$ cat config.mk
export PLATFORM = asap7
export DESIGN_NAME = cpu_mu0_multicycle
export DESIGN_NICKNAME = d
export VERILOG_FILES = /design/src/rtl/cpu_mu0_multicycle.sv
export SDC_FILE = /design/constraint.sdc
export NUM_CORES = 1
export LEC_CHECK = 0
export BUFFER_PORTS_ARGS = -buffer_cell BUFx2_ASAP7_75t_R
export CAP_MARGIN = 20
export CORE_MARGIN = 1.2
export CORE_UTILIZATION = 40
export CORNER = TC
export DETAILED_ROUTE_END_ITERATION = 12
export HOLD_SLACK_MARGIN = 15.0
export PLACE_DENSITY = 0.63
export SYNTH_ARGS = -nofsm -noshare
export SYNTH_HDL_FRONTEND = slang
export SYNTH_SLANG_ARGS = --single-unit
$ cat constraint.sdc
# times in ps, capacitances in fF
create_clock -name clk -period 600 [get_ports clk]
set_input_delay 30 -clock clk [delete_from_list [all_inputs] [get_ports clk]]
set_output_delay 30 -clock clk [all_outputs]
set_load 0.5 [all_outputs]
$ cat src/rtl/cpu_mu0_multicycle.sv
// MU0-style accumulator CPU: multicycle FETCH/DECODE/MEM/HALT controller driving a single
// shared instruction/data bus with a slave waitrequest stall.
module cpu_mu0_multicycle #(
  parameter int DATA_W   = 16,
  parameter int ADDR_W   = 12,
  parameter int RESET_PC = 0
) (
  input  logic              clk,
  input  logic              rst,
  output logic [ADDR_W-1:0] mem_addr,
  output logic              mem_read,
  output logic              mem_write,
  output logic [DATA_W-1:0] mem_wdata,
  input  logic [DATA_W-1:0] mem_rdata,
  input  logic              mem_waitrequest,
  output logic              running,
  output logic              err,
  output logic              out_valid,
  output logic [DATA_W-1:0] out_data,
  output logic [ADDR_W-1:0] pc
);

  localparam logic [ADDR_W-1:0] RESET_PC_V = ADDR_W'(RESET_PC);

  localparam logic [3:0] OP_LDA = 4'b0000;
  localparam logic [3:0] OP_STO = 4'b0001;
  localparam logic [3:0] OP_ADD = 4'b0010;
  localparam logic [3:0] OP_SUB = 4'b0011;
  localparam logic [3:0] OP_JMP = 4'b0100;
  localparam logic [3:0] OP_JGE = 4'b0101;
  localparam logic [3:0] OP_JNE = 4'b0110;
  localparam logic [3:0] OP_STP = 4'b0111;
  localparam logic [3:0] OP_OUT = 4'b1000;
  localparam logic [3:0] OP_LDI = 4'b1001;

  typedef enum logic [1:0] {FETCH, DECODE, MEM, HALT} state_t;

  state_t            state_reg, state_next;
  logic [ADDR_W-1:0] pc_reg, pc_next;
  logic [DATA_W-1:0] acc_reg, acc_next;
  logic [DATA_W-1:0] ir_reg, ir_next;
  logic              err_reg, err_next;
  logic              out_valid_reg, out_valid_next;
  logic [DATA_W-1:0] out_data_reg, out_data_next;

  logic [3:0]        opcode;
  logic [ADDR_W-1:0] operand;
  logic              transfer;

  assign opcode   = ir_reg[DATA_W-1:DATA_W-4];
  assign operand  = ir_reg[ADDR_W-1:0];
  assign transfer = !mem_waitrequest;

  // Bus controls depend only on state and IR so they stay frozen during a stall.
  assign mem_read  = (state_reg == FETCH) || ((state_reg == MEM) && (opcode != OP_STO));
  assign mem_write = (state_reg == MEM) && (opcode == OP_STO);
  assign mem_addr  = (state_reg == MEM) ? operand : pc_reg;
  assign mem_wdata = acc_reg;

  assign running   = (state_reg != HALT);
  assign err       = err_reg;
  assign out_valid = out_valid_reg;
  assign out_data  = out_data_reg;
  assign pc        = pc_reg;

  always_ff @(posedge clk) begin
    if (rst) begin
      state_reg     <= FETCH;
      pc_reg        <= RESET_PC_V;
      acc_reg       <= '0;
      ir_reg        <= '0;
      err_reg       <= 1'b0;
      out_valid_reg <= 1'b0;
      out_data_reg  <= '0;
    end else begin
      state_reg     <= state_next;
      pc_reg        <= pc_next;
      acc_reg       <= acc_next;
      ir_reg        <= ir_next;
      err_reg       <= err_next;
      out_valid_reg <= out_valid_next;
      out_data_reg  <= out_data_next;
    end
  end

  always_comb begin
    state_next     = state_reg;
    pc_next        = pc_reg;
    acc_next       = acc_reg;
    ir_next        = ir_reg;
    err_next       = err_reg;
    out_valid_next = 1'b0;
    out_data_next  = out_data_reg;
    unique case (state_reg)
      FETCH: begin
        if (transfer) begin
          ir_next    = mem_rdata;
          pc_next    = pc_reg + 1'b1;
          state_next = DECODE;
        end
      end
      DECODE: begin
        state_next = FETCH;
        case (opcode)
          OP_LDA, OP_STO, OP_ADD, OP_SUB: state_next = MEM;
          OP_JMP: pc_next = operand;
          OP_JGE: if (!acc_reg[DATA_W-1]) pc_next = operand;
          OP_JNE: if (acc_reg != '0) pc_next = operand;
          OP_OUT: begin
            out_valid_next = 1'b1;
            out_data_next  = acc_reg;
          end
          OP_LDI: acc_next = {{(DATA_W-ADDR_W){1'b0}}, operand};
          OP_STP: state_next = HALT;
          default: begin
            err_next   = 1'b1;
            state_next = HALT;
          end
        endcase
      end
      MEM: begin
        if (transfer) begin
          case (opcode)
            OP_LDA:  acc_next = mem_rdata;
            OP_ADD:  acc_next = acc_reg + mem_rdata;
            OP_SUB:  acc_next = acc_reg - mem_rdata;
            default: acc_next = acc_reg;
          endcase
          state_next = FETCH;
        end
      end
      HALT: state_next = HALT;
      default: state_next = FETCH;
    endcase
  end

endmodule

==> flow_metrics.py, run 1 <==
metrics = {
    "grt": {
        "overflow": 0,
        "first_global_vias": 5609,
        "grt_pass1_wl_mm": 2.99,
        "grt_max_degree": 47,
        "grt_util_all_layers": 0.0894,
    },
    "clock_network": {
        "cts_made_buffers": 9,
        "clock_latency_ps": 64,
        "cts_tree": "done",
        "cts_setup_buffers": 0,
        "cts_root_buffer": "BUFx4",
        "cts_sinks": 64,
        "cts.htree.levels": 3,
        "clkTransAtPathRegs_ps": 22,
        "cts_buffer_depth": 2,
    },
    "yosys": {
        "async_flop_share": 0,
        "avgSynthCellArea_um2": 0.118,
        "postSynthCellCount": 639,
        "yosysSeqAreaShare": 0.247,
        "ys_types": 42,
        "ys_warn_count": 1,
        "synth_seq_cells": 64,
        "syn_nets": 659,
        "synth_flop_cell": "DFFHQNx1",
        "synth_area_um2": 75.5,
    },
    "placed_design": {
        "dp.cells": 776,
        "dp_hpwl_mm": 1.43,
        "portBuffers": 79,
        "gp_congestion": 0.585,
        "place_area_um2": 80.8,
    },
    "hold_path": {
        "hold_depth": 3,
        "hold_path.startpoint": "mem_rdata[15]",
        "hold_class": "input port to flip-flop",
        "min_to": "ir_reg[15]$_SDFFE_PP0P_",
    },
    "critical_path": {
        "arrival_ps": 578,
        "worst-path-stages": 12,
        "critical_path.max_fanout": 16,
        "slowest_delay_ps": 87,
        "critPathTopFamily": "compound AO/OA/AOI/OAI gates",
        "slowest_stage": "DFFHQNx1",
        "critical_path_class": "flip-flop to flip-flop",
        "timing.rr.end": "mem_wdata[13]$_SDFFE_PP0P_",
        "cp-start-kind": "flip-flop",
        "cp.required_ps": 652,
        "end_kind": "flip-flop",
        "r2r_slack_ps": 75,
        "cp.buffers_inverters": 1,
        "reg2reg_from": "ir_reg[13]$_SDFFE_PP0P_",
        "crit_chain": "NOR2x1 > NAND2x1 > AO221x1 > OR4x1 > AO32x1 > AO221x1 > AOI21x1 > AOI211x1 > XNOR2x2 > OR3x1 > AOI21x1 > BUFx2",
        "reg2regPathDepth": 12,
    },
    "timing": {
        "period_minus_slack_ps": 525,
        "maxSlewViolCount": 0,
        "rsz0062_at_grt": "no",
        "finalSetupTns_ps": 0,
        "finalCritPeriodShare": 0.875,
        "slew_headroom": 0.437,
        "finClkSkew_ps": 4.30,
        "setup_viol": 0,
        "fmax_ghz": 1.90,
        "worst_pin_slew_ps": 180,
        "hold_viol_final": 0,
    },
    "die": {
        "dieArea_um2": 261,
        "rows": 50,
        "die_y_um": 16.1,
        "die_width_um": 16.1,
        "core-area_um2": 184,
        "io_pins": 80,
        "start_util": 0.410,
    },
    "drt": {
        "drc_errors": 0,
        "antenna_left": 0,
        "routed-wl-m3_um": 950,
        "wl_mm": 1.94,
        "drt_iter0_drc": 133,
        "wl_m4_um": 170,
        "drt-m2-wl_um": 755,
        "vias_per_cell": 7.73,
        "drt-pass1-iter-count": 4,
        "highest_layer": "M5",
        "wl_per_cell_um": 2.39,
        "vias": 6291,
    },
    "power": {
        "ir_drop_mv": 1.10,
        "leakagePower_uw": 0.0797,
        "power.density_mw_per_mm2": 4380,
    },
    "status": {
        "status": "finished clean",
    },
    "finish": {
        "ff_latch_area_um2": 18.7,
        "drive_gt1_frac": 0.444,
        "nFillCells": 972,
        "multiInputGateArea_um2": 50.1,
        "stdcell_count": 814,
        "final_util": 0.457,
        "n_antenna_cell": 0,
        "final_area_um2": 84.2,
        "area_growth_pct": 11.5,
        "nets": 729,
    },
    "run": {
        "drv_cap": 0,
    },
}
[kinds of logic (layout without fill, tap and decap cells)]
kind of cell | Yosys count | count (layout) | synth area share
XOR/XNOR | 43 | 43 | 0.0921
AND/OR/NAND/NOR | 202 | 202 | 0.243
flip-flops | 64 | 64 | 0.247
buffers and inverters | 115 | 190 | 0.0899
adder cells (fa/ha/maj) | 5 | 5 | 0.00965
AO/OA/AOI/OAI | 210 | 210 | 0.318
[through the flow]
| stage | hold slack (ps) | worst slack (ps) | total power, uW |
|---|---|---|---|
| global route | 15.3 | 64.2 | 380 |
| finish | 19.1 | 74.7 | 368 |
| detailed placement | 64.9 | 101 | 272 |
| global placement | 65.5 | 107 | 271 |
| CTS | 17.0 | 83.5 | 369 |
| floorplan | 37.0 | 146 | 253 |
[layout by cell type (no fill, tap or decap), drive strengths merged, types with 7 or more instances in the layout]
| cell type | synthesis | routed |
|---|---|---|
| BUF | 47 | 121 |
| INV | 68 | 69 |
| DFFHQN | 64 | 64 |
| OR3 | 49 | 49 |
| OA211 | 49 | 49 |
| AO21 | 45 | 45 |
| NAND2 | 41 | 41 |
| OA21 | 40 | 40 |
| XNOR2 | 38 | 38 |
| AND2 | 31 | 31 |
| NOR2 | 20 | 20 |
| OR2 | 17 | 17 |
| AND3 | 17 | 17 |
| OAI21 | 15 | 15 |
| OR4 | 12 | 12 |
| AOI21 | 12 | 12 |
| AO32 | 11 | 11 |
| AND4 | 9 | 9 |
| AOI211 | 8 | 8 |
| AO22 | 7 | 7 |
[where the power goes]
part | switching (uW) | leakage [uW] | internal (uW)
clock | 48.2 | 0.00217 | 50.7
sequential | 11.2 | 0.0142 | 138
combinational | 62.1 | 0.0633 | 58.5
total | 121 | 0.0797 | 247
[tightest hold or removal path, cell delays in order]
cell and delay, ps:
BUFx2 15, BUFx2 21, OA211x2 31
[cell usage after synthesis, drive strengths merged, types with 11 or more instances]
library cell,number,area [um^2]
INV,68,2.97
DFFHQN,64,18.7
OA211,49,5.72
OR3,49,4.29
BUF,47,3.82
AO21,45,3.94
NAND2,41,3.65
OA21,40,4.08
XNOR2,38,6.15
AND2,31,2.71
NOR2,20,1.75
AND3,17,1.50
OR2,17,1.49
OAI21,15,1.75
AOI21,12,1.40
OR4,12,1.22
AO32,11,1.28
[repair_timing]
item | in CTS | in global routing
gates resized for setup | 0 | 0
hold endpoints to repair | 23 | 0
hold buffers | 22 | 0
[how the worst max path moves through the flow]
stage	startpoint	slack (ps)	to
6_report	ir_reg[13]$_SDFFE_PP0P_	75	mem_wdata[13]$_SDFFE_PP0P_
5_1_grt	ir_reg[13]$_SDFFE_PP0P_	64	mem_wdata[13]$_SDFFE_PP0P_
4_1_cts	ir_reg[13]$_SDFFE_PP0P_	84	mem_wdata[13]$_SDFFE_PP0P_
3_5_place_dp	ir_reg[13]$_SDFFE_PP0P_	101	mem_wdata[13]$_SDFFE_PP0P_
3_3_place_gp	ir_reg[13]$_SDFFE_PP0P_	107	mem_wdata[6]$_SDFFE_PP0P_
2_1_floorplan	ir_reg[12]$_SDFFE_PP0P_	146	mem_wdata[6]$_SDFFE_PP0P_
[area by class of cell]
| class | count | area share |
|---|---|---|
| Timing Repair Buffer | 106 | 0.0926 |
| Multi-Input combinational cell | 460 | 0.595 |
| Inverter | 68 | 0.0353 |
| Clock buffer | 15 | 0.0203 |
| Sequential cell | 64 | 0.222 |
| Clock inverter | 1 | 0.000866 |
| Tap cell | 100 | 0.0346 |
[metal layers]
metal | GRT usage | up-vias
M4 | 0.0175 | 66
M1 | - | 2398
M2 | 0.205 | 3423
M7 | 0 | -
M3 | 0.183 | 404
M5 | 0.0266 | 0
M6 | 0 | 0
(Power assumes the default switching activity.)
==> run 2: changes to the inputs <==
- clock period: 600 -> 592 ps (I/O delays scaled with it)
==> run 2 against run 1 <==
Against the previous run:
- die area unchanged
- clock-buffer cell count stayed put
- cell count is 0.12% higher
- clock skew grew 0.67 ps
- critical endpoint unchanged
- combinational power hardly changed
- sequential power barely moved
- design area increased by 0.55%
- wire length up 0.88%
- highest routed layer is now M6
- worst hold slack improved by 0.80 ps
- worst setup slack worse by 6.0 ps
- flip-flop and latch count is the same
==> flow_metrics.py, run 2 (synthesis results as in run 1) <==
metrics = {
    "status": {
        "status": "finished clean",
    },
    "timing": {
        "slew_headroom": 0.419,
        "rsz0062_at_grt": "no",
        "worst_pin_slew_ps": 186,
        "hold_viol_final": 0,
        "period_minus_slack_ps": 523,
        "finalCritPeriodShare": 0.884,
        "fmax_ghz": 1.91,
        "layout_setup_ws_ps": 68.7,
        "maxSlewViolCount": 0,
        "finalSetupTns_ps": 0,
        "setup_viol": 0,
        "finClkSkew_ps": 4.97,
    },
    "die": {
        "dieArea_um2": 261,
        "die_width_um": 16.1,
        "die_y_um": 16.1,
        "start_util": 0.410,
        "io_pins": 80,
        "core-area_um2": 184,
        "rows": 50,
    },
    "finish": {
        "drive_gt1_frac": 0.445,
        "nFillCells": 961,
        "final_common_cell": "BUFx2",
        "area_growth_pct": 12.1,
        "layout_common_cells": "102 x BUFx2, 68 x INVx1, 64 x DFFHQNx1",
        "nets": 731,
        "n_antenna_cell": 0,
    },
    "placed_design": {
        "dp_hpwl_mm": 1.46,
        "dp_slack_ps": 93.0,
        "gp_congestion": 0.598,
        "portBuffers": 79,
    },
    "critical_path": {
        "critical_path_class": "flip-flop to flip-flop",
        "r2r_slack_ps": 69,
        "arrival_ps": 578,
        "timing.rr.end": "mem_wdata[13]$_SDFFE_PP0P_",
        "reg2reg_from": "ir_reg[13]$_SDFFE_PP0P_",
        "crit_chain": "NOR2x1 > NAND2x1 > AO221x1 > OR4x1 > AO32x1 > AO221x1 > AOI21x1 > AOI211x1 > XNOR2x2 > OR3x1 > AOI21x1 > BUFx2",
        "reg2regPathDepth": 12,
        "slowest_stage": "DFFHQNx1",
        "critical_path.max_fanout": 16,
        "critPathTopFamily": "compound AO/OA/AOI/OAI gates",
        "cp.required_ps": 647,
        "cp.buffers_inverters": 1,
        "end_kind": "flip-flop",
        "slowest_delay_ps": 88,
        "cp-start-kind": "flip-flop",
    },
    "grt": {
        "grt_util_all_layers": 0.0887,
        "first_global_vias": 5657,
        "grt_pass1_wl_mm": 2.96,
        "grt_max_degree": 47,
        "overflow": 0,
    },
    "clock_network": {
        "cts_tree": "done",
        "cts_buffer_depth": 2,
        "clock_latency_ps": 65,
        "clkTransAtPathRegs_ps": 22,
        "cts_made_buffers": 9,
        "cts.htree.levels": 3,
        "cts_setup_buffers": 0,
        "cts_root_buffer": "BUFx4",
        "cts_sinks": 64,
        "cts_resized": 0,
    },
    "hold_path": {
        "hold_class": "input port to flip-flop",
        "hold_depth": 3,
        "min_to": "ir_reg[15]$_SDFFE_PP0P_",
        "hold_path.startpoint": "mem_rdata[15]",
    },
    "drt": {
        "antenna_left": 0,
        "drc_errors": 0,
        "vias_per_cell": 7.78,
        "vias": 6339,
        "drt-m2-wl_um": 740,
        "wl_per_cell_um": 2.40,
        "wl_mm": 1.96,
        "wl_m4_um": 196,
        "routed-wl-m3_um": 963,
        "drt-pass1-iter-count": 4,
        "drt_iter0_drc": 121,
    },
    "power": {
        "leakagePower_uw": 0.0806,
        "ir_drop_mv": 1.52,
        "power.density_mw_per_mm2": 4580,
    },
    "run": {
        "drv_cap": 0,
    },
}
## run 2: per-layer routing
metal	GRT usage	up-vias	share of wire
M1	-	2402	-
M2	0.197	3443	0.38
M3	0.185	421	0.49
M4	0.0251	71	0.10
M5	0.0222	2	0.030
M6	0	0	0.00051
M7	0	-	0
## run 2: final cells by class
class                   instances  area, um^2  share of cell area
multi-input cells             460        50.1               0.591
flip-flops and latches         64        18.7               0.220
repair buffers                108        7.98              0.0942
inverters                      68        2.97              0.0351
well taps                     100        2.92              0.0344
clock buffers                  15        2.07              0.0244
## run 2: power by group
| part | total (uW) | internal, uW | switching (uW) |
|---|---|---|---|
| clock | 113 | 65.8 | 47.6 |
| combinational | 123 | 59.5 | 63.4 |
| sequential | 151 | 140 | 11.4 |
| total | 387 | 265 | 122 |
## run 2: per-stage QoR
step | total power (uW) | instances | instance area (um^2) | hold slack (ps) | util
final | 387 | 815 | 84.7 | 19.9 | 0.459
after global routing | 398 | 815 | 84.7 | 16.6 | 0.459
after CTS | 388 | 814 | 84.6 | 16.5 | 0.459
after detailed placement | 276 | 778 | 81.0 | 65.7 | 0.439
after global placement | 275 | 778 | 81.0 | 65.3 | 0.439
after floorplan | 257 | 639 | 75.5 | 36.6 | -
## run 2: tightest hold or removal path, delay by kind of cell
| family | cells | cell delay, ps |
|---|---|---|
| buffers and inverters | 2 | 36 |
| AOI/OAI and AO/OA | 1 | 32 |
## run 2: how the worst max path moves through the flow
stage | end | slack [ps] | depth (start not counted) | start
finish | mem_wdata[13]$_SDFFE_PP0P_ | 69 | 12 | ir_reg[13]$_SDFFE_PP0P_
global route | mem_wdata[13]$_SDFFE_PP0P_ | 55 | 12 | ir_reg[13]$_SDFFE_PP0P_
CTS | mem_wdata[13]$_SDFFE_PP0P_ | 74 | 12 | ir_reg[13]$_SDFFE_PP0P_
detailed placement | mem_wdata[6]$_SDFFE_PP0P_ | 93 | 13 | ir_reg[13]$_SDFFE_PP0P_
global placement | mem_wdata[6]$_SDFFE_PP0P_ | 99 | 13 | ir_reg[13]$_SDFFE_PP0P_
floorplan | mem_wdata[6]$_SDFFE_PP0P_ | 138 | 14 | ir_reg[12]$_SDFFE_PP0P_
## run 2: repair_timing
action,CTS,global route
setup endpoints to repair,0,0
hold buffers,21,1
endpoints found under the hold margin,23,1
==> run 3: changes to the inputs <==
==> constraint.sdc (replaced) <==
# times in ps, capacitances in fF
create_clock -name clk -period 592 [get_ports clk]
set_input_delay 0 -clock clk [delete_from_list [all_inputs] [get_ports clk]]
set_output_delay 0 -clock clk [all_outputs]
set_load 0.5 [all_outputs]
==> run 3 against run 2 <==
Against the previous run:
- total power is 0.78% higher
- design area grew 2.4%
- via count rose by 2.9%
- worst setup slack worse by 4.4 ps
- sequential share of layout area is 0.52 points lower
- cell count increased by 3.6%
- sequential power is essentially flat
- clock power barely moved
==> flow_metrics.py, run 3 (synthesis results as in run 1) <==
metrics = {
    "finish": {
        "stdcell_count": 844,
        "n_antenna_cell": 0,
        "final_common_cell": "BUFx2",
        "layout_common_cells": "131 x BUFx2, 68 x INVx1, 64 x DFFHQNx1",
        "multiInputGateArea_um2": 50.1,
        "area_growth_pct": 14.8,
        "final_area_um2": 86.7,
        "drive_gt1_frac": 0.466,
        "nets": 759,
        "nFillCells": 954,
        "ff_latch_area_um2": 18.7,
    },
    "timing": {
        "finClkSkew_ps": 3.69,
        "hold_viol_final": 0,
        "period_minus_slack_ps": 528,
        "maxSlewViolCount": 0,
        "setup_viol": 0,
        "worst_pin_slew_ps": 234,
        "fmax_ghz": 1.90,
        "rsz0062_at_grt": "no",
        "finalCritPeriodShare": 0.891,
        "finalSetupTns_ps": 0,
        "slew_headroom": 0.269,
    },
    "power": {
        "p_clk_frac": 0.287,
        "p_seq_frac": 0.387,
        "switching_power_uw": 125,
        "leakagePower_uw": 0.0827,
        "power.density_mw_per_mm2": 4500,
        "power_frac_comb": 0.326,
        "swShare": 0.319,
        "ir_drop_mv": 1.24,
        "p_int_uw": 266,
    },
    "clock_network": {
        "clock_latency_ps": 64,
        "cts_buffer_depth": 2,
        "cts_setup_buffers": 0,
        "clkTransAtPathRegs_ps": 22,
        "cts.htree.levels": 3,
        "cts_resized": 0,
        "cts_made_buffers": 9,
        "cts_tree": "done",
        "cts_sinks": 64,
        "cts_root_buffer": "BUFx4",
    },
    "critical_path": {
        "critical_path_class": "flip-flop to flip-flop",
        "critical_path.max_fanout": 16,
        "timing.rr.end": "mem_wdata[13]$_SDFFE_PP0P_",
        "cp.required_ps": 647,
        "reg2regPathDepth": 12,
        "r2r_slack_ps": 64,
        "reg2reg_from": "ir_reg[13]$_SDFFE_PP0P_",
        "cp-start-kind": "flip-flop",
        "arrival_ps": 582,
        "end_kind": "flip-flop",
    },
    "drt": {
        "drt-m2-wl_um": 762,
        "wl_per_cell_um": 2.39,
        "drt-pass1-iter-count": 4,
        "vias": 6526,
        "vias_per_cell": 7.73,
        "wl_m4_um": 193,
        "wl_mm": 2.01,
        "drt_iter0_drc": 172,
        "antenna_left": 0,
        "routed-wl-m3_um": 997,
        "drc_errors": 0,
    },
    "placed_design": {
        "dp_hpwl_mm": 1.43,
        "portBuffers": 79,
        "place_area_um2": 81.0,
        "gp_congestion": 0.588,
        "dp.cells": 778,
    },
    "die": {
        "die_y_um": 16.1,
        "dieArea_um2": 261,
        "core-area_um2": 184,
        "start_util": 0.410,
        "io_pins": 80,
        "rows": 50,
        "die_width_um": 16.1,
    },
    "grt": {
        "first_global_vias": 5942,
        "grt_pass1_wl_mm": 3.06,
        "grt_util_all_layers": 0.0913,
        "overflow": 0,
        "grt_max_degree": 36,
    },
    "hold_path": {
        "min_to": "state_reg[0]$_SDFFE_PP0P_",
        "hold_class": "input port to flip-flop",
        "hold_path.startpoint": "mem_waitrequest",
        "hold_depth": 6,
    },
    "status": {
        "status": "finished clean",
    },
    "run": {
        "drv_cap": 0,
    },
}
==> run 3: changes by cell type in the layout (fill, tap and decap cells not counted) <==
cell	before	now
BUFx2	102	131
BUFx10	2	1
BUFx4f	2	3
==> run 3: through the flow <==
stage | hold WS [ps] | total power [uW] | worst slack (ps) | util
floorplan | 6.97 | 257 | 138 | -
global placement | 34.8 | 275 | 101 | 0.439
detailed placement | 35.5 | 276 | 89.7 | 0.439
CTS | 15.2 | 390 | 73.1 | 0.470
global route | 16.7 | 401 | 51.0 | 0.470
finish | 19.3 | 390 | 64.3 | 0.470
==> run 3: worst max-delay path, cell delays in order, from the launching register on <==
cell and delay, ps:
DFFHQNx1 87, NOR2x1 51, NAND2x1 66, AO221x1 50, OR4x1 42, AO32x1 37
AO221x1 39, AOI21x1 26, AOI211x1 23, XNOR2x2 29, OR3x1 31, AOI21x1 13
BUFx2 22
==> run 3: worst max path at each step <==
stage / start / end / slack [ps] / cells after the start
global placement: ir_reg[13]$_SDFFE_PP0P_ / mem_wdata[13]$_SDFFE_PP0P_ / 101 / 11
detailed placement: ir_reg[13]$_SDFFE_PP0P_ / mem_wdata[13]$_SDFFE_PP0P_ / 90 / 11
CTS: ir_reg[13]$_SDFFE_PP0P_ / mem_wdata[6]$_SDFFE_PP0P_ / 73 / 14
floorplan: ir_reg[12]$_SDFFE_PP0P_ / mem_wdata[6]$_SDFFE_PP0P_ / 138 / 14
finish: ir_reg[13]$_SDFFE_PP0P_ / mem_wdata[13]$_SDFFE_PP0P_ / 64 / 12
global route: ir_reg[13]$_SDFFE_PP0P_ / mem_wdata[13]$_SDFFE_PP0P_ / 51 / 12
==> run 3: power groups by stage <==
stage / Clock [uW] / Sequential (uW) / Combinational, uW
3_5_place_dp: 0 / 156 / 119
2_1_floorplan: 0 / 152 / 105
5_1_grt: 117 / 152 / 132
3_3_place_gp: 0 / 156 / 118
6_report: 112 / 151 / 127
4_1_cts: 112 / 151 / 126
==> run 3: layout make-up <==
class	instances	share of cell area
Clock buffer	16	0.0237
Multi-Input combinational cell	460	0.578
Timing Repair Buffer	136	0.116
Tap cell	100	0.0336
Inverter	68	0.0343
Sequential cell	64	0.215
==> run 3: routing by layer <==
| metal | part of all wire | global-route usage | up-vias |
|---|---|---|---|
| M1 | - | - | 2458 |
| M2 | 0.38 | 0.206 | 3528 |
| M3 | 0.50 | 0.190 | 464 |
| M4 | 0.096 | 0.0184 | 76 |
| M5 | 0.030 | 0.0256 | 0 |
| M6 | 0 | 0 | 0 |
| M7 | 0 | 0 | - |
==> run 3: repair_timing <==
item / in CTS / in global routing
endpoints found under the hold margin: 33 / 1
hold buffers: 49 / 1
endpoints found under the setup margin: 0 / 0
